## src/rtl/cbb_ecc_pkg.sv

```systemverilog
// Shared SECDED definitions for the cbb_ecc encoder/decoder pair: generator matrix and sizing helpers.
// Data bit i sits at the i-th non-power-of-two Hamming position (3,5,6,7,9,...), which is its syndrome column.
package cbb_ecc_pkg;

  localparam int G_ROWS = 9;
  localparam int G_COLS = 256;
  localparam int DW_MAX = 247;

  typedef logic [0:G_ROWS-1][G_COLS-1:0] g_matrix_t;

  // Syndrome column (Hamming position) of data bit i.
  function automatic logic [7:0] ecc_col(input int i);
    int n;
    logic [7:0] col;
    n   = 0;
    col = '0;
    for (int p = 3; p < 256; p++) begin
      if ((p & (p - 1)) != 0) begin
        if (n == i) col = 8'(p);
        n++;
      end
    end
    return col;
  endfunction

  // Check bits (Hamming bits plus overall parity) needed for dw data bits.
  function automatic int ecc_ew(input int dw);
    int  res;
    bit  found;
    res   = 0;
    found = 1'b0;
    for (int r = 1; r <= 8; r++) begin
      if (!found && ((1 << r) >= dw + r + 1)) begin
        res   = r + 1;
        found = 1'b1;
      end
    end
    return res;
  endfunction

  // Row g holds bit g of every data column; row 8 is reserved and left zero.
  function automatic g_matrix_t build_g();
    g_matrix_t m;
    int        n;
    m = '0;
    n = 0;
    for (int p = 3; p < 256; p++) begin
      if ((p & (p - 1)) != 0) begin
        for (int g = 0; g < 8; g++) m[g][n] = p[g];
        n++;
      end
    end
    return m;
  endfunction

  localparam g_matrix_t G_MATRIX = build_g();

endpackage

```

## src/rtl/cbb_ecc_if.sv

```systemverilog
// Decoder bus: codeword input, corrected output with flags, and status counters/log.
interface cbb_ecc_if #(
  parameter int DW = 32,
  parameter int EW = 7,
  parameter int CW = 16
);
  logic              din_vld;
  logic [DW+EW-1:0]  din;
  logic              cnt_clr;
  logic              dout_vld;
  logic [DW-1:0]     dout;
  logic              err_1bit;
  logic              err_2bit;
  logic [EW-2:0]     syndrome;
  logic [CW-1:0]     sb_cnt;
  logic [CW-1:0]     db_cnt;
  logic              log_vld;
  logic [EW-1:0]     log_syn;

  modport master (
    output din_vld, din, cnt_clr,
    input  dout_vld, dout, err_1bit, err_2bit, syndrome,
    input  sb_cnt, db_cnt, log_vld, log_syn
  );

  modport slave (
    input  din_vld, din, cnt_clr,
    output dout_vld, dout, err_1bit, err_2bit, syndrome,
    output sb_cnt, db_cnt, log_vld, log_syn
  );
endinterface

```

## src/rtl/cbb_ecc_syn.sv

```systemverilog
// Combinational Hamming syndrome and overall parity of a {ecc, data} codeword.
module cbb_ecc_syn
  import cbb_ecc_pkg::*;
#(
  parameter int DW = 32,
  parameter int EW = 7
) (
  input  logic [DW+EW-1:0] cw,
  output logic [EW-2:0]    syn,
  output logic             par
);

  logic [DW-1:0] data;

  assign data = cw[DW-1:0];

  always_comb begin
    syn = '0;
    for (int g = 0; g < EW - 1; g++) begin
      syn[g] = (^(data & G_MATRIX[g][DW-1:0])) ^ cw[DW+g];
    end
  end

  // Covers every bit including the overall parity bit, so a clean word gives 0.
  assign par = ^cw;

endmodule

```

## src/rtl/cbb_ecc_dec.sv

```systemverilog
// SECDED decoder: 2-stage pipeline, single-error correction, double-error detection,
// saturating error counters and a first-error log.
module cbb_ecc_dec
  import cbb_ecc_pkg::*;
#(
  parameter int DW = 32,
  parameter int EW = 7,
  parameter int CW = 16
) (
  input logic      clk,
  input logic      rst_n,
  cbb_ecc_if.slave bus
);

  if (DW < 1 || DW > DW_MAX || EW < ecc_ew(DW) || EW > G_ROWS) begin : g_param_chk
    $fatal(1, "cbb_ecc_dec: EW too small for DW or DW out of range");
  end

  function automatic logic [CW-1:0] sat_inc(input logic [CW-1:0] v);
    return (&v) ? v : v + CW'(1);
  endfunction

  logic [EW-2:0] syn_c;
  logic          par_c;

  cbb_ecc_syn #(.DW(DW), .EW(EW)) u_syn (
    .cw  (bus.din),
    .syn (syn_c),
    .par (par_c)
  );

  // ---- stage 1: syndrome / parity register ----
  logic          vld_p1;
  logic [DW-1:0] data_p1;
  logic [EW-2:0] syn_p1;
  logic          par_p1;

  always_ff @(posedge clk or negedge rst_n) begin
    if (!rst_n) begin
      vld_p1  <= 1'b0;
      data_p1 <= '0;
      syn_p1  <= '0;
      par_p1  <= 1'b0;
    end else begin
      vld_p1 <= bus.din_vld;
      if (bus.din_vld) begin
        data_p1 <= bus.din[DW-1:0];
        syn_p1  <= syn_c;
        par_p1  <= par_c;
      end
    end
  end

  // ---- stage 2: correction and classification ----
  logic [DW-1:0] flip;

  for (genvar i = 0; i < DW; i++) begin : g_col
    localparam logic [7:0] COL = ecc_col(i);
    assign flip[i] = par_p1 && (syn_p1 == COL[EW-2:0]);
  end

  logic          vld_p2;
  logic [DW-1:0] dout_p2;
  logic          err1_p2;
  logic          err2_p2;
  logic [EW-2:0] syn_p2;

  always_ff @(posedge clk or negedge rst_n) begin
    if (!rst_n) begin
      vld_p2  <= 1'b0;
      dout_p2 <= '0;
      err1_p2 <= 1'b0;
      err2_p2 <= 1'b0;
      syn_p2  <= '0;
    end else begin
      vld_p2 <= vld_p1;
      if (vld_p1) begin
        dout_p2 <= data_p1 ^ flip;
        err1_p2 <= par_p1;
        err2_p2 <= !par_p1 && (syn_p1 != '0);
        syn_p2  <= syn_p1;
      end
    end
  end

  // ---- status: counters and first-error log fed by the stage-2 output ----
  logic [CW-1:0] sb_cnt_q;
  logic [CW-1:0] db_cnt_q;
  logic          log_vld_q;
  logic [EW-1:0] log_syn_q;

  always_ff @(posedge clk or negedge rst_n) begin
    if (!rst_n) begin
      sb_cnt_q  <= '0;
      db_cnt_q  <= '0;
      log_vld_q <= 1'b0;
      log_syn_q <= '0;
    end else if (bus.cnt_clr) begin
      sb_cnt_q  <= '0;
      db_cnt_q  <= '0;
      log_vld_q <= 1'b0;
      log_syn_q <= '0;
    end else if (vld_p2) begin
      if (err1_p2) sb_cnt_q <= sat_inc(sb_cnt_q);
      if (err2_p2) db_cnt_q <= sat_inc(db_cnt_q);
      if (!log_vld_q && (err1_p2 || err2_p2)) begin
        log_vld_q <= 1'b1;
        log_syn_q <= {err2_p2, syn_p2};
      end
    end
  end

  assign bus.dout_vld = vld_p2;
  assign bus.dout     = dout_p2;
  assign bus.err_1bit = err1_p2;
  assign bus.err_2bit = err2_p2;
  assign bus.syndrome = syn_p2;
  assign bus.sb_cnt   = sb_cnt_q;
  assign bus.db_cnt   = db_cnt_q;
  assign bus.log_vld  = log_vld_q;
  assign bus.log_syn  = log_syn_q;

endmodule

```

## src/flat_wrapper.sv

```systemverilog
// flat-port wrapper written by rule: the top's interface ports become plain ports
module cbb_ecc_dec_flat import cbb_ecc_pkg::*;
#(
  parameter int DW = 32,
  parameter int EW = 7,
  parameter int CW = 16
)
  (clk, rst_n, bus_din_vld, bus_din, bus_cnt_clr, bus_dout_vld, bus_dout, bus_err_1bit, bus_err_2bit, bus_syndrome, bus_sb_cnt, bus_db_cnt, bus_log_vld, bus_log_syn);
  cbb_ecc_if #(.DW(DW), .EW(EW), .CW(CW)) bus_i ();
  input logic clk;
  input logic rst_n;
  input wire logic [$bits(bus_i.din_vld)-1:0] bus_din_vld;
  input wire logic [$bits(bus_i.din)-1:0] bus_din;
  input wire logic [$bits(bus_i.cnt_clr)-1:0] bus_cnt_clr;
  output wire logic [$bits(bus_i.dout_vld)-1:0] bus_dout_vld;
  output wire logic [$bits(bus_i.dout)-1:0] bus_dout;
  output wire logic [$bits(bus_i.err_1bit)-1:0] bus_err_1bit;
  output wire logic [$bits(bus_i.err_2bit)-1:0] bus_err_2bit;
  output wire logic [$bits(bus_i.syndrome)-1:0] bus_syndrome;
  output wire logic [$bits(bus_i.sb_cnt)-1:0] bus_sb_cnt;
  output wire logic [$bits(bus_i.db_cnt)-1:0] bus_db_cnt;
  output wire logic [$bits(bus_i.log_vld)-1:0] bus_log_vld;
  output wire logic [$bits(bus_i.log_syn)-1:0] bus_log_syn;
  assign bus_i.din_vld = bus_din_vld;
  assign bus_i.din = bus_din;
  assign bus_i.cnt_clr = bus_cnt_clr;
  assign bus_dout_vld = bus_i.dout_vld;
  assign bus_dout = bus_i.dout;
  assign bus_err_1bit = bus_i.err_1bit;
  assign bus_err_2bit = bus_i.err_2bit;
  assign bus_syndrome = bus_i.syndrome;
  assign bus_sb_cnt = bus_i.sb_cnt;
  assign bus_db_cnt = bus_i.db_cnt;
  assign bus_log_vld = bus_i.log_vld;
  assign bus_log_syn = bus_i.log_syn;
  cbb_ecc_dec #(.DW(DW), .EW(EW), .CW(CW)) u_core (.clk(clk), .rst_n(rst_n), .bus(bus_i));
endmodule
```

## config.mk

```make
export PLATFORM = asap7
export DESIGN_NAME = cbb_ecc_dec_flat
export DESIGN_NICKNAME = d
export VERILOG_FILES = /design/src/rtl/cbb_ecc_pkg.sv /design/src/rtl/cbb_ecc_if.sv /design/src/rtl/cbb_ecc_syn.sv /design/src/rtl/cbb_ecc_dec.sv /design/src/flat_wrapper.sv
export SDC_FILE = /design/constraint.sdc
export NUM_CORES = 1
export LEC_CHECK = 0
export BUFFER_PORTS_ARGS = -buffer_cell BUFx2_ASAP7_75t_R
export CAP_MARGIN = 20
export CORE_MARGIN = 1
export CORE_UTILIZATION = 55
export CORNER = TC
export CTS_CLUSTER_SIZE = 30
export DETAILED_ROUTE_END_ITERATION = 8
export PLACE_DENSITY = 0.87
export SYNTH_ARGS = -nofsm -noshare
export SYNTH_HDL_FRONTEND = slang
export SYNTH_SLANG_ARGS = --single-unit
```

## constraint.sdc

```tcl
# times in ps, capacitances in fF
create_clock -name clk -period 549 [get_ports clk]
set_input_delay 164.7 -clock clk [delete_from_list [all_inputs] [get_ports clk]]
set_output_delay 164.7 -clock clk [all_outputs]
set_load 2 [all_outputs]
```

; Word level (Yosys, flattened, before mapping)
; Cells that the tools add are included.
[totals]
ff_bits = 121
word_cells = 124
in_bits = 43
output_inout_bits = 81
[op_classes]
mux = 14
bitwise_logic = 7
n_reduce_logical = 54
add_sub_neg = 2
n_eq_ne = 34
[ops]
columns = operator, n
row1 = 32-bit parity, 6
row2 = 16-bit two-way mux, 8
row3 = "6-bit by 5-bit == test with 1-bit output, second input constant", 15
row4 = "6-bit by 4-bit == test with 1-bit output, second input constant", 7
row5 = 39-bit parity, 1
row6 = "6-bit == test, second input constant", 6
row7 = 1-bit logical AND, 34
row8 = "16-bit by 1-bit adder with 16-bit output, second input constant", 2
row9 = 16-bit AND reduction, 2
row10 = 32-bit XOR, 1
row11 = 7-bit two-way mux, 3
row12 = "6-bit by 3-bit == test with 1-bit output, second input constant", 3
row13 = 2-bit nonzero test, 4
row14 = "6-bit by 2-bit == test with 1-bit output, second input constant", 1
row15 = 3-bit AND reduction, 2
row16 = 6-bit nonzero test, 1
row17 = 1-bit XOR, 6
row18 = "2-bit inequality test, second input constant", 2
row19 = 1-bit two-way mux, 3
row20 = 1-bit zero test, 2
row21 = 2-bit AND reduction, 1
row22 = 1-bit logical OR, 1

; Longest topological paths before layout
; Gate-level depths: netlist (run 1).
[depth]
word_depth = 5
depth_mapped = 8
ltp_nobuf = 7

; Hierarchy
; A second synthesis (run 1) with hierarchy kept.
[unflattened]
hier_cells = 757
hier_area_um2 = 110.589
[modules_own_cells]
columns = mod, n_inst, cells_each, seq_area_each_um2, area_each_um2
row1 = cbb_ecc_dec, 1, 686, 45.869, 98.940
row2 = cbb_ecc_syn, 1, 71, 0.000, 11.649

; Worst setup path after synthesis (run 1)
; No wires, ideal clock.
[synth_path]
kind = input to register
start = input port bus_din[27]
end = register u_core.par_p1
setup_ps = 19.1
n_path_buf = 0
required_time_ps = 529.9
path_stages = 7
arrival_time_ps = 373.7
setup_slack_ps = 156.2
path_cell_list = XNOR2x2 > XNOR2x2 > XNOR2x2 > XNOR2x2 > XNOR2x2 > XNOR2x2 > AO21x1
[synth_between]
elab_chain_len = 1
[synth_rtl]
columns = element, line
row1 = "start, declared", flat_wrapper.sv:13  ; input wire logic [$bits(bus_i.din)-1:0] bus_din;
row2 = 39-bit parity, cbb_ecc_syn.sv:25  ; assign par = ^cw;
row3 = "end signal, assigned", cbb_ecc_dec.sv:49  ; par_p1 <= par_c;
row4 = "end, declared", cbb_ecc_dec.sv:36  ; logic par_p1;
; Every way passes these cells.
; A chain may end at the register's enable or synchronous reset.

; Worst setup path in the final report (run 1)
[layout_path]
start = register u_core.log_vld_q, in the netlist u_core.bus.log_vld
end = output port bus_log_vld
[layout_rtl]
columns = element, line
row1 = "start, declared", cbb_ecc_dec.sv:89  ; logic log_vld_q;
row2 = "start signal, assigned", cbb_ecc_dec.sv:96  ; log_vld_q <= 1'b0;
row3 = "start signal, assigned", cbb_ecc_dec.sv:101  ; log_vld_q <= 1'b0;
row4 = "start signal, assigned", cbb_ecc_dec.sv:107  ; log_vld_q <= 1'b1;
row5 = "end, declared", flat_wrapper.sv:22  ; output wire logic [$bits(bus_i.log_vld)-1:0] bus_log_vld;
; No word-level cell between the ends.

==> flow_metrics.env, run 1 <==
export IMPL_status="finished clean"
export IMPL_path_clk_slew_ps=14
export IMPL_slew_headroom_pct=26.3
export IMPL_hold_start="u_core.bus.log_vld"
export IMPL_wl_per_cell_um=1.85
export IMPL_worstMarginPinSlew_ps=236
export IMPL_hold_violations=0
export IMPL_grt_pass1_wl_um=3040
export IMPL_fin_crit_sh_pct=69.9
export IMPL_slowest_stage="DFFASRHQNx1"
export IMPL_leakage_nw=82.9
export IMPL_clock_path_buffers=2
export IMPL_hold_class="register to register"
export IMPL_ys_async_sr_fraction_pct=100
export IMPL_ios=124
export IMPL_wl_m4_um=211
export IMPL_synth_xor_area_share_pct=18.0
export IMPL_synth_cell_types=28
export IMPL_max_freq_ghz=2.61
export IMPL_num_antenna_cells=0
export IMPL_ys_top_cells_by_area="DFFASRHQNx1 46%, XNOR2x2 17%, AO21x1 6.4%"
export IMPL_cts_resized=0
export IMPL_r2r_cells=7
export IMPL_synth_area_per_cell_um2=0.148
export IMPL_place_inst=992
export IMPL_max_cap_violations=0
export IMPL_yosys_area_top_type="DFFASRHQNx1"
export IMPL_final_antenna_net_count=0
export IMPL_crit_arrival_ps=219
export IMPL_skew_ps=4.55
export IMPL_synth_compound_area_share_pct=10.5
export IMPL_cpPeakStageDelay_ps=64
export IMPL_cp_data_required_time_ps=384
export IMPL_synth_top_area_share_pct=45.9
export IMPL_htreeDepth=4
export IMPL_numCtsBuffers=17
export IMPL_firstDrtPassIters=5
export IMPL_rsz0062_at_grt="false"
export IMPL_die_area_um2=240
export IMPL_fp_dieH_um=15.5
export IMPL_slew_viol_final=0
export IMPL_hold_path_cell_count=1
export IMPL_synthFlopType="DFFASRHQNx1"
export IMPL_via_per_inst=6.53
export IMPL_clock_latency_ps=83
export IMPL_cts_root_buf="BUFx4"
export IMPL_finalSetupTns_ps=0
export IMPL_rrSetupSlack_ps=176
export IMPL_ys_seq_elements=121
export IMPL_r2r_end="u_core.bus.db_cnt[13]"
export IMPL_overflow=0
export IMPL_remaining_drc_errors=0
export IMPL_yosysMostFrequentCell="DFFASRHQNx1"
export IMPL_start_kind="register"
export IMPL_crit_type="register to primary output"
export IMPL_start_util_pct=56.2
export IMPL_hpwl_um=1460
export IMPL_regToRegStartpoint="u_core.bus.db_cnt[3]"
export IMPL_yosys_warnings=1
export IMPL_wl_m2_um=668
export IMPL_hold_end="u_core.bus.log_vld"
export IMPL_synthSimpleGateAreaFrac_pct=19.4
export IMPL_grt_usage_pct=9.80
export IMPL_cts_tree="done"
export IMPL_wl_m3_um=976
export IMPL_numClockSinks=121
export IMPL_drt_iter0_drc=187
export IMPL_vdd_drop_max_uv=2010
export IMPL_num_vias=6687
export IMPL_io_buffers=123
export IMPL_crit_fanout=9
export IMPL_final_cells=1024
export IMPL_drt_total_wl_um=1890
export IMPL_path_cells="INVx1, BUFx2"
export IMPL_rows=49
export IMPL_finish_net_count=956
export IMPL_finalSetupViolCount=0
export IMPL_cts_setup_buffers=0
export IMPL_place_ws_ps=128
export IMPL_drive_above_1_share_pct=37.1
export IMPL_syn_inst=676
export IMPL_synthTopCellsByCount="121 x DFFASRHQNx1, 108 x XNOR2x2, 91 x INVx1"
export IMPL_layout_area_overhead_vs_synth_pct=20.7
export IMPL_yosys_area_share_adder_pct=0
export IMPL_worst_slack_ps=165
export IMPL_first_global_vias=6152
export IMPL_grt_max_degree=70
export IMPL_ys_seq_area_share_pct=45.9
export IMPL_fin_crit_ps=384
export IMPL_gp_congestion=0.568
export IMPL_holdBufCountCts=0
export IMPL_synth_comb_area_leader="simple AND/OR/NAND/NOR gates"
export IMPL_fp_coreArea_um2=178
export IMPL_fp_dieW_um=15.5
export IMPL_endpoint_kind="primary output"
export IMPL_p_per_area_nw_per_um2=7040
export IMPL_syn_area_um2=99.9
-- cell usage in the layout, fill, tap and decap left out, types with 6 or more instances in the layout --
| cell type | n |
|---|---|
| BUFx2 | 125 |
| DFFASRHQNx1 | 121 |
| TIEHIx1 | 121 |
| XNOR2x2 | 108 |
| INVx1 | 91 |
| AO21x1 | 73 |
| NOR2x1 | 45 |
| AND2x2 | 44 |
| AND3x1 | 38 |
| OR3x1 | 28 |
| NAND2x1 | 24 |
| BUFx10 | 22 |
| AND4x1 | 12 |
| OA211x2 | 11 |
| OA21x2 | 11 |
| OAI21x1 | 10 |
| OR4x1 | 6 |
-- worst max-delay path: cells and delay by family (launching register included) --
| kind | cells | cell delay, ps |
|---|---|---|
| DFF | 1 | 64 |
| buffers and inverters | 2 | 73 |
-- stage by stage --
step	utilization (%)	total power [mW]	area (µm²)	hold slack [ps]
after floorplan	-	0.510	105	56.6
after global placement	64.8	0.562	115	58.1
after detailed placement	64.8	0.566	115	58.8
after CTS	67.8	0.851	121	58.5
after global routing	67.8	0.876	121	59.6
final	67.8	0.849	121	58.0
-- state kept, by name, summed over array words and instances, names as in the netlist --
register             cells
u_core.syn_p1            6
u_core.bus.db_cnt       16
u_core.bus.dout         32
u_core.bus.log_vld       1
u_core.par_p1            1
u_core.bus.syndrome      6
u_core.vld_p1            1
u_core.bus.dout_vld      1
u_core.data_p1          32
u_core.bus.err_2bit      1
u_core.bus.log_syn       7
u_core.bus.err_1bit      1
u_core.bus.sb_cnt       16
-- power by group --
part	internal [mW]	total [mW]	switching, mW
Combinational	0.148	0.282	0.134
Clock	0.176	0.287	0.111
Sequential	0.242	0.281	0.0390
Total	0.566	0.849	0.283
-- routing by layer --
metal	global-route usage (%)	part of all wire, %	up-vias
M3	20.0	52	475
M4	3.24	11	54
M2	22.4	35	3641
M1	-	-	2517
M5	2.36	2.0	0
M7	0	0	-
M6	0	0	0
-- cell families (layout without fill, tap and decap cells) --
family          Yosys count  count (layout)
other cells               1             121
flops                   121             121
buf+inv                 120             250
xor+xnor                112             112
simple gates            213             213
compound gates          109             109
-- how the worst max path moves through the flow --
stage | slack [ps] | from | cells after the start | to
after global routing | 155 | u_core.bus.log_vld | 2 | bus_log_vld
after global placement | 130 | bus_din[28] | 8 | u_core.par_p1
after floorplan | 156 | bus_din[27] | 7 | u_core.par_p1
final | 165 | u_core.bus.log_vld | 2 | bus_log_vld
after detailed placement | 128 | bus_din[4] | 8 | u_core.par_p1
after CTS | 164 | u_core.bus.log_vld | 2 | bus_log_vld
-- area by class of cell --
| type | instances | area [µm²] |
|---|---|---|
| clock buffer | 25 | 4.61 |
| timing repair buffer | 127 | 9.51 |
| fill | 878 | 57.3 |
| tap | 98 | 2.86 |
| inverter | 91 | 3.98 |
| tie | 121 | 5.29 |
| clock inverter | 7 | 0.642 |
| multi-input combinational | 434 | 47.9 |
| sequential | 121 | 45.9 |
Power figures use the tool's default switching activity.
==> run 2, diff against run 1 <==
--- a/config.mk
+++ b/config.mk
@@ -8,11 +8,11 @@
 export BUFFER_PORTS_ARGS = -buffer_cell BUFx2_ASAP7_75t_R
 export CAP_MARGIN = 20
 export CORE_MARGIN = 1
-export CORE_UTILIZATION = 55
+export CORE_UTILIZATION = 52
 export CORNER = TC
 export CTS_CLUSTER_SIZE = 30
 export DETAILED_ROUTE_END_ITERATION = 8
-export PLACE_DENSITY = 0.87
+export PLACE_DENSITY = 0.86
 export SYNTH_ARGS = -nofsm -noshare
 export SYNTH_HDL_FRONTEND = slang
 export SYNTH_SLANG_ARGS = --single-unit
==> constraint.sdc (replaced) <==
# times in ps, capacitances in fF
create_clock -name clk -period 330 [get_ports clk]
set_input_delay 99 -clock clk [delete_from_list [all_inputs] [get_ports clk]]
set_output_delay 99 -clock clk [all_outputs]
set_load 2 [all_outputs]
==> flow_metrics.env, run 2 (synthesized netlist as in run 1, its figures left out) <==
export IMPL_cts_root_buf="BUFx4"
export IMPL_grt_util_m2_pct=22.4
export IMPL_power_combinational_fraction_pct=36.6
export IMPL_ios=124
export IMPL_timing_hold_ws_ps=24.6
export IMPL_endpoint_kind="register"
export IMPL_status="finished clean"
export IMPL_crit_fanout=2
export IMPL_rsz0062_at_grt="false"
export IMPL_hpwl_um=1610
export IMPL_grt_usage_pct=10.3
export IMPL_p_int_mw=0.940
export IMPL_final_common_cell="BUFx2"
export IMPL_grt_use_m4_pct=3.64
export IMPL_drive_above_1_share_pct=41.8
export IMPL_worst_slack_ps=6.54
export IMPL_via_per_inst=6.42
export IMPL_power_frac_seq_pct=31.5
export IMPL_pwr_share_clk_pct=32.0
export IMPL_leakage_nw=93.0
export IMPL_hold_class="primary input to asynchronous set/reset pin"
export IMPL_use_m3_pct=22.2
export IMPL_final_cell_mix="122 x BUFx2, 121 x DFFASRHQNx1, 121 x TIEHIx1"
export IMPL_finalPower_mw=1.44
export IMPL_start_kind="register"
export IMPL_vdd_drop_max_uv=4340
export IMPL_clock_path_buffers=2
export IMPL_fin_crit_ps=323
export IMPL_wl_per_cell_um=1.85
export IMPL_final_util_pct=66.8
export IMPL_r2r_end="u_core.bus.db_cnt[13]"
export IMPL_skew_ps=5.06
export IMPL_crit_path_end="u_core.bus.db_cnt[13]"
export IMPL_path_cells="OR5x1, OR3x1, OR3x1, OR4x2, OR3x1, XNOR2x1, AND2x4"
export IMPL_finalSetupViolCount=0
export IMPL_fp_coreArea_um2=190
export IMPL_r2r_cells=7
export IMPL_crit_type="register to register"
export IMPL_num_antenna_cells=0
export IMPL_slew_headroom_pct=61.2
export IMPL_regToRegStartpoint="u_core.bus.db_cnt[3]"
export IMPL_drt_iter0_drc=207
export IMPL_final_antenna_net_count=0
export IMPL_worstSetupStartpoint="u_core.bus.db_cnt[3]"
export IMPL_max_freq_ghz=3.09
export IMPL_switching_share_pct=34.6
export IMPL_hold_violations=0
export IMPL_numCtsBuffers=17
export IMPL_numClockSinks=121
export IMPL_place_ws_ps=-22.9
export IMPL_rrSetupSlack_ps=7
export IMPL_fp_dieH_um=15.9
export IMPL_gp_congestion=0.613
export IMPL_remaining_drc_errors=0
export IMPL_fin_crit_sh_pct=98.0
export IMPL_max_cap_violations=0
export IMPL_slew_viol_final=0
export IMPL_rows=51
export IMPL_fp_dieW_um=15.9
export IMPL_switchingPower_mw=0.497
export IMPL_start_util_pct=52.5
export IMPL_cpPeakStageDelay_ps=61
export IMPL_clock_latency_ps=83
export IMPL_drt_total_wl_um=2040
export IMPL_grt_busiest_layer="M2"
export IMPL_crit_arrival_ps=386
export IMPL_p_per_area_nw_per_um2=11300
export IMPL_critPathMostFrequentCell="OR3x1"
export IMPL_overflow=0
export IMPL_cts_tree="done"
export IMPL_first_global_vias=6798
export IMPL_grt_pass1_wl_um=3330
export IMPL_grt_max_degree=80
export IMPL_path_clk_slew_ps=15
export IMPL_final_cells=1100
export IMPL_htreeDepth=4
export IMPL_num_vias=7057
export IMPL_finish_net_count=1028
export IMPL_firstDrtPassIters=4
export IMPL_die_area_um2=252
export IMPL_worstMarginPinSlew_ps=124
export IMPL_io_buffers=123
export IMPL_slowest_stage="DFFASRHQNx1"
export IMPL_place_inst=1067
export IMPL_cp_data_required_time_ps=393
export IMPL_layout_area_overhead_vs_synth_pct=27.2
run 2: cell types whose count changed in the layout (fill, tap and decap cells not counted), moves of 2 or more:
cell | previous run | this run
BUFx3 | 3 | 70
INVx5 | 2 | 5
BUFx2 | 125 | 122
BUFx8 | 0 | 2
BUFx10 | 22 | 18
BUFx6f | 1 | 6
run 2: layout make-up:
type | count | area, µm²
well taps | 102 | 2.97
multi-input cells | 434 | 47.9
fillers | 931 | 63.2
clock inverters | 12 | 1.11
tie cells | 121 | 5.29
inverters | 91 | 3.99
clock buffers | 20 | 3.92
flip-flops and latches | 121 | 45.9
repair buffers | 199 | 16.1
run 2: power by group through the flow:
stage                     clock network [mW]  registers, mW  logic (mW)
after floorplan                            0          0.445       0.403
after global placement                     0          0.456       0.516
after detailed placement                   0          0.459       0.523
after CTS                              0.461          0.451       0.525
after global routing                   0.477          0.456       0.549
final                                  0.459          0.452       0.525
run 2: worst max-delay path, delay by kind of cell, from the launching register on:
kind / cells / cell delay, ps
flip-flops: 1 / 61
XOR/XNOR: 1 / 16
AND/OR/NAND/NOR: 6 / 226
run 2: what timing repair did:
item	in CTS	in global routing
pin swaps	0	2
hold buffers	0	0
cloned	0	0
endpoints found under the setup margin	1	2
setup buffers	1	0
gates resized for setup	0	1
run 2: worst min path at each step:
stage	startpoint	to	slack, ps	cells after the start
after floorplan	u_core.bus.log_vld	u_core.bus.log_vld	57	1
after global placement	u_core.bus.log_vld	u_core.bus.log_vld	58	1
after detailed placement	u_core.bus.log_vld	u_core.bus.log_vld	59	1
after CTS	rst_n	u_core.bus.sb_cnt[10]	26	1
after global routing	rst_n	u_core.bus.sb_cnt[10]	21	1
final	rst_n	u_core.bus.sb_cnt[10]	25	1
run 2: layer usage:
layer | share of wire, % | up-vias | wire [µm]
M6 | 0 | 0 | 0
M5 | 2.3 | 0 | 46
M4 | 11 | 63 | 231
M1 | - | 2661 | -
M3 | 53 | 470 | 1080
M7 | 0 | - | 0
M2 | 33 | 3863 | 676
run 2: stage by stage:
step | cell area [µm²] | TNS (ps)
floorplan | 105 | -18.7
global placement | 122 | -48.8
detailed placement | 122 | -70.7
CTS | 127 | 0
global route | 127 | 0
finish | 127 | 0
==> run 3, diff against run 2 <==
--- a/config.mk
+++ b/config.mk
@@ -12,7 +12,9 @@
 export CORNER = TC
 export CTS_CLUSTER_SIZE = 30
 export DETAILED_ROUTE_END_ITERATION = 8
+export GPL_TIMING_DRIVEN = 0
 export PLACE_DENSITY = 0.86
+export RECOVER_POWER = 25
 export SYNTH_ARGS = -nofsm -noshare
 export SYNTH_HDL_FRONTEND = slang
 export SYNTH_SLANG_ARGS = --single-unit
==> flow_metrics.env, run 3 (synthesized netlist as in run 1, its figures left out) <==
export IMPL_gp_congestion=0.612
export IMPL_crit_fanout=4
export IMPL_fp_dieH_um=15.9
export IMPL_fin_crit_sh_pct=101
export IMPL_vdd_drop_max_uv=4440
export IMPL_place_inst=1022
export IMPL_num_vias=6896
export IMPL_wl_per_cell_um=1.90
export IMPL_layout_area_overhead_vs_synth_pct=24.2
export IMPL_leakage_nw=87.9
export IMPL_rsz0062_at_grt="true"
export IMPL_overflow=0
export IMPL_status="complete, but fails checks"
export IMPL_worstMarginPinSlew_ps=198
export IMPL_via_per_inst=6.44
export IMPL_cts_root_buf="BUFx4"
export IMPL_final_common_cell="BUFx2"
export IMPL_finalSetupViolCount=1
export IMPL_slew_headroom_pct=38.1
export IMPL_worst_slack_ps=-3.92
export IMPL_fillers=939
export IMPL_crit_arrival_ps=396
export IMPL_num_antenna_cells=0
export IMPL_grt_usage_pct=10.2
export IMPL_numClockSinks=121
export IMPL_htreeDepth=4
export IMPL_place_ws_ps=-33.2
export IMPL_p_int_mw=0.936
export IMPL_p_per_area_nw_per_um2=11500
export IMPL_holdBufCountCts=0
export IMPL_fin_crit_ps=334
export IMPL_cp_data_required_time_ps=392
export IMPL_die_area_um2=252
export IMPL_start_kind="register"
export IMPL_drive_above_1_share_pct=40.2
export IMPL_skew_ps=6.01
export IMPL_ios=124
export IMPL_final_antenna_net_count=0
export IMPL_final_cell_mix="151 x BUFx2, 121 x DFFASRHQNx1, 121 x TIEHIx1"
export IMPL_hold_violations=0
export IMPL_crit_type="register to register"
export IMPL_io_buffers=122
export IMPL_clock_path_buffers=2
export IMPL_hpwl_um=1570
export IMPL_hold_class="primary input to register"
export IMPL_rows=51
export IMPL_drt_total_wl_um=2040
export IMPL_max_cap_violations=0
export IMPL_firstDrtPassIters=4
export IMPL_fp_dieW_um=15.9
export IMPL_power_combinational_fraction_pct=36.0
export IMPL_endpoint_kind="register"
export IMPL_path_clk_slew_ps=15
export IMPL_timing_hold_ws_ps=18.9
export IMPL_clock_latency_ps=84
export IMPL_cts_tree="done"
export IMPL_finalPower_mw=1.43
export IMPL_finish_net_count=999
export IMPL_pwr_share_clk_pct=33.0
export IMPL_grt_max_degree=52
export IMPL_fp_coreArea_um2=190
export IMPL_violations="setup timing"
export IMPL_start_util_pct=52.5
export IMPL_slew_viol_final=0
export IMPL_power_frac_seq_pct=31.0
export IMPL_switchingPower_mw=0.492
export IMPL_grt_pass1_wl_um=3240
export IMPL_final_cells=1071
export IMPL_max_freq_ghz=2.99
export IMPL_drt_iter0_drc=175
export IMPL_numCtsBuffers=17
export IMPL_switching_share_pct=34.5
export IMPL_remaining_drc_errors=0
export IMPL_first_global_vias=6547
==> run 3: worst paths after layout <==
check	to	cells past startpoint	slack [ps]	start
max	u_core.bus.db_cnt[13]	7	-4	u_core.bus.db_cnt[1]
min	u_core.vld_p1	1	19	bus_din_vld
max reg2reg	u_core.bus.db_cnt[13]	7	-4	u_core.bus.db_cnt[1]
min reg2reg	u_core.bus.log_vld	1	63	u_core.bus.log_vld
max in group asynchronous	u_core.bus.dout[13]	3	38	rst_n
min in group asynchronous	u_core.bus.sb_cnt[8]	1	32	rst_n
==> run 3: worst max-delay path: stages, from the launching register on <==
cell	delay (ps)
DFFASRHQNx1	61
OR5x1	55
OR3x1	35
OR3x2	38
OR4x2	49
OR3x1	39
XNOR2x1	16
AND2x4	20
==> run 3: final cells by class <==
cell class	count	area [µm²]	share of cell area [%]
inverter	91	3.99	3.22
tie	121	5.29	4.26
sequential	121	45.9	37.0
buffer	29	2.19	1.76
tap	102	2.97	2.40
clock buffer	21	4.13	3.32
multi-input combinational	434	47.9	38.6
timing repair buffer	141	10.5	8.49
clock inverter	11	1.24	0.999
==> run 3: power by group through the flow <==
stage	clock network [mW]	logic, mW	registers (mW)
after floorplan	0	0.403	0.445
after global placement	0	0.501	0.451
after detailed placement	0	0.511	0.451
after CTS	0.473	0.516	0.443
after global routing	0.489	0.538	0.447
final	0.471	0.514	0.443
==> run 3: per-stage QoR <==
step | TNS, ps | area [µm²] | util, %
after detailed placement | -114 | 118 | 62.0
after CTS | 0 | 124 | 65.3
after floorplan | -18.7 | 105 | -
after global placement | -101 | 117 | 61.5
final | -3.92 | 124 | 65.2
after global routing | -9.25 | 124 | 65.2
==> run 3: timing repair <==
item,4_1_cts,5_1_grt
setup buffers,11,6
hold endpoints to repair,0,0
resized for setup,1,2
pin swaps,6,3
setup endpoints to repair,4,5
==> run 3: per-layer routing <==
| metal | routed length, µm | GRT usage (%) | vias up |
|---|---|---|---|
| M7 | 0 | 0 | - |
| M6 | 0 | 0 | 0 |
| M5 | 48 | 2.10 | 0 |
| M4 | 249 | 3.72 | 66 |
| M3 | 1070 | 22.0 | 508 |
| M2 | 668 | 21.9 | 3720 |
| M1 | - | - | 2602 |
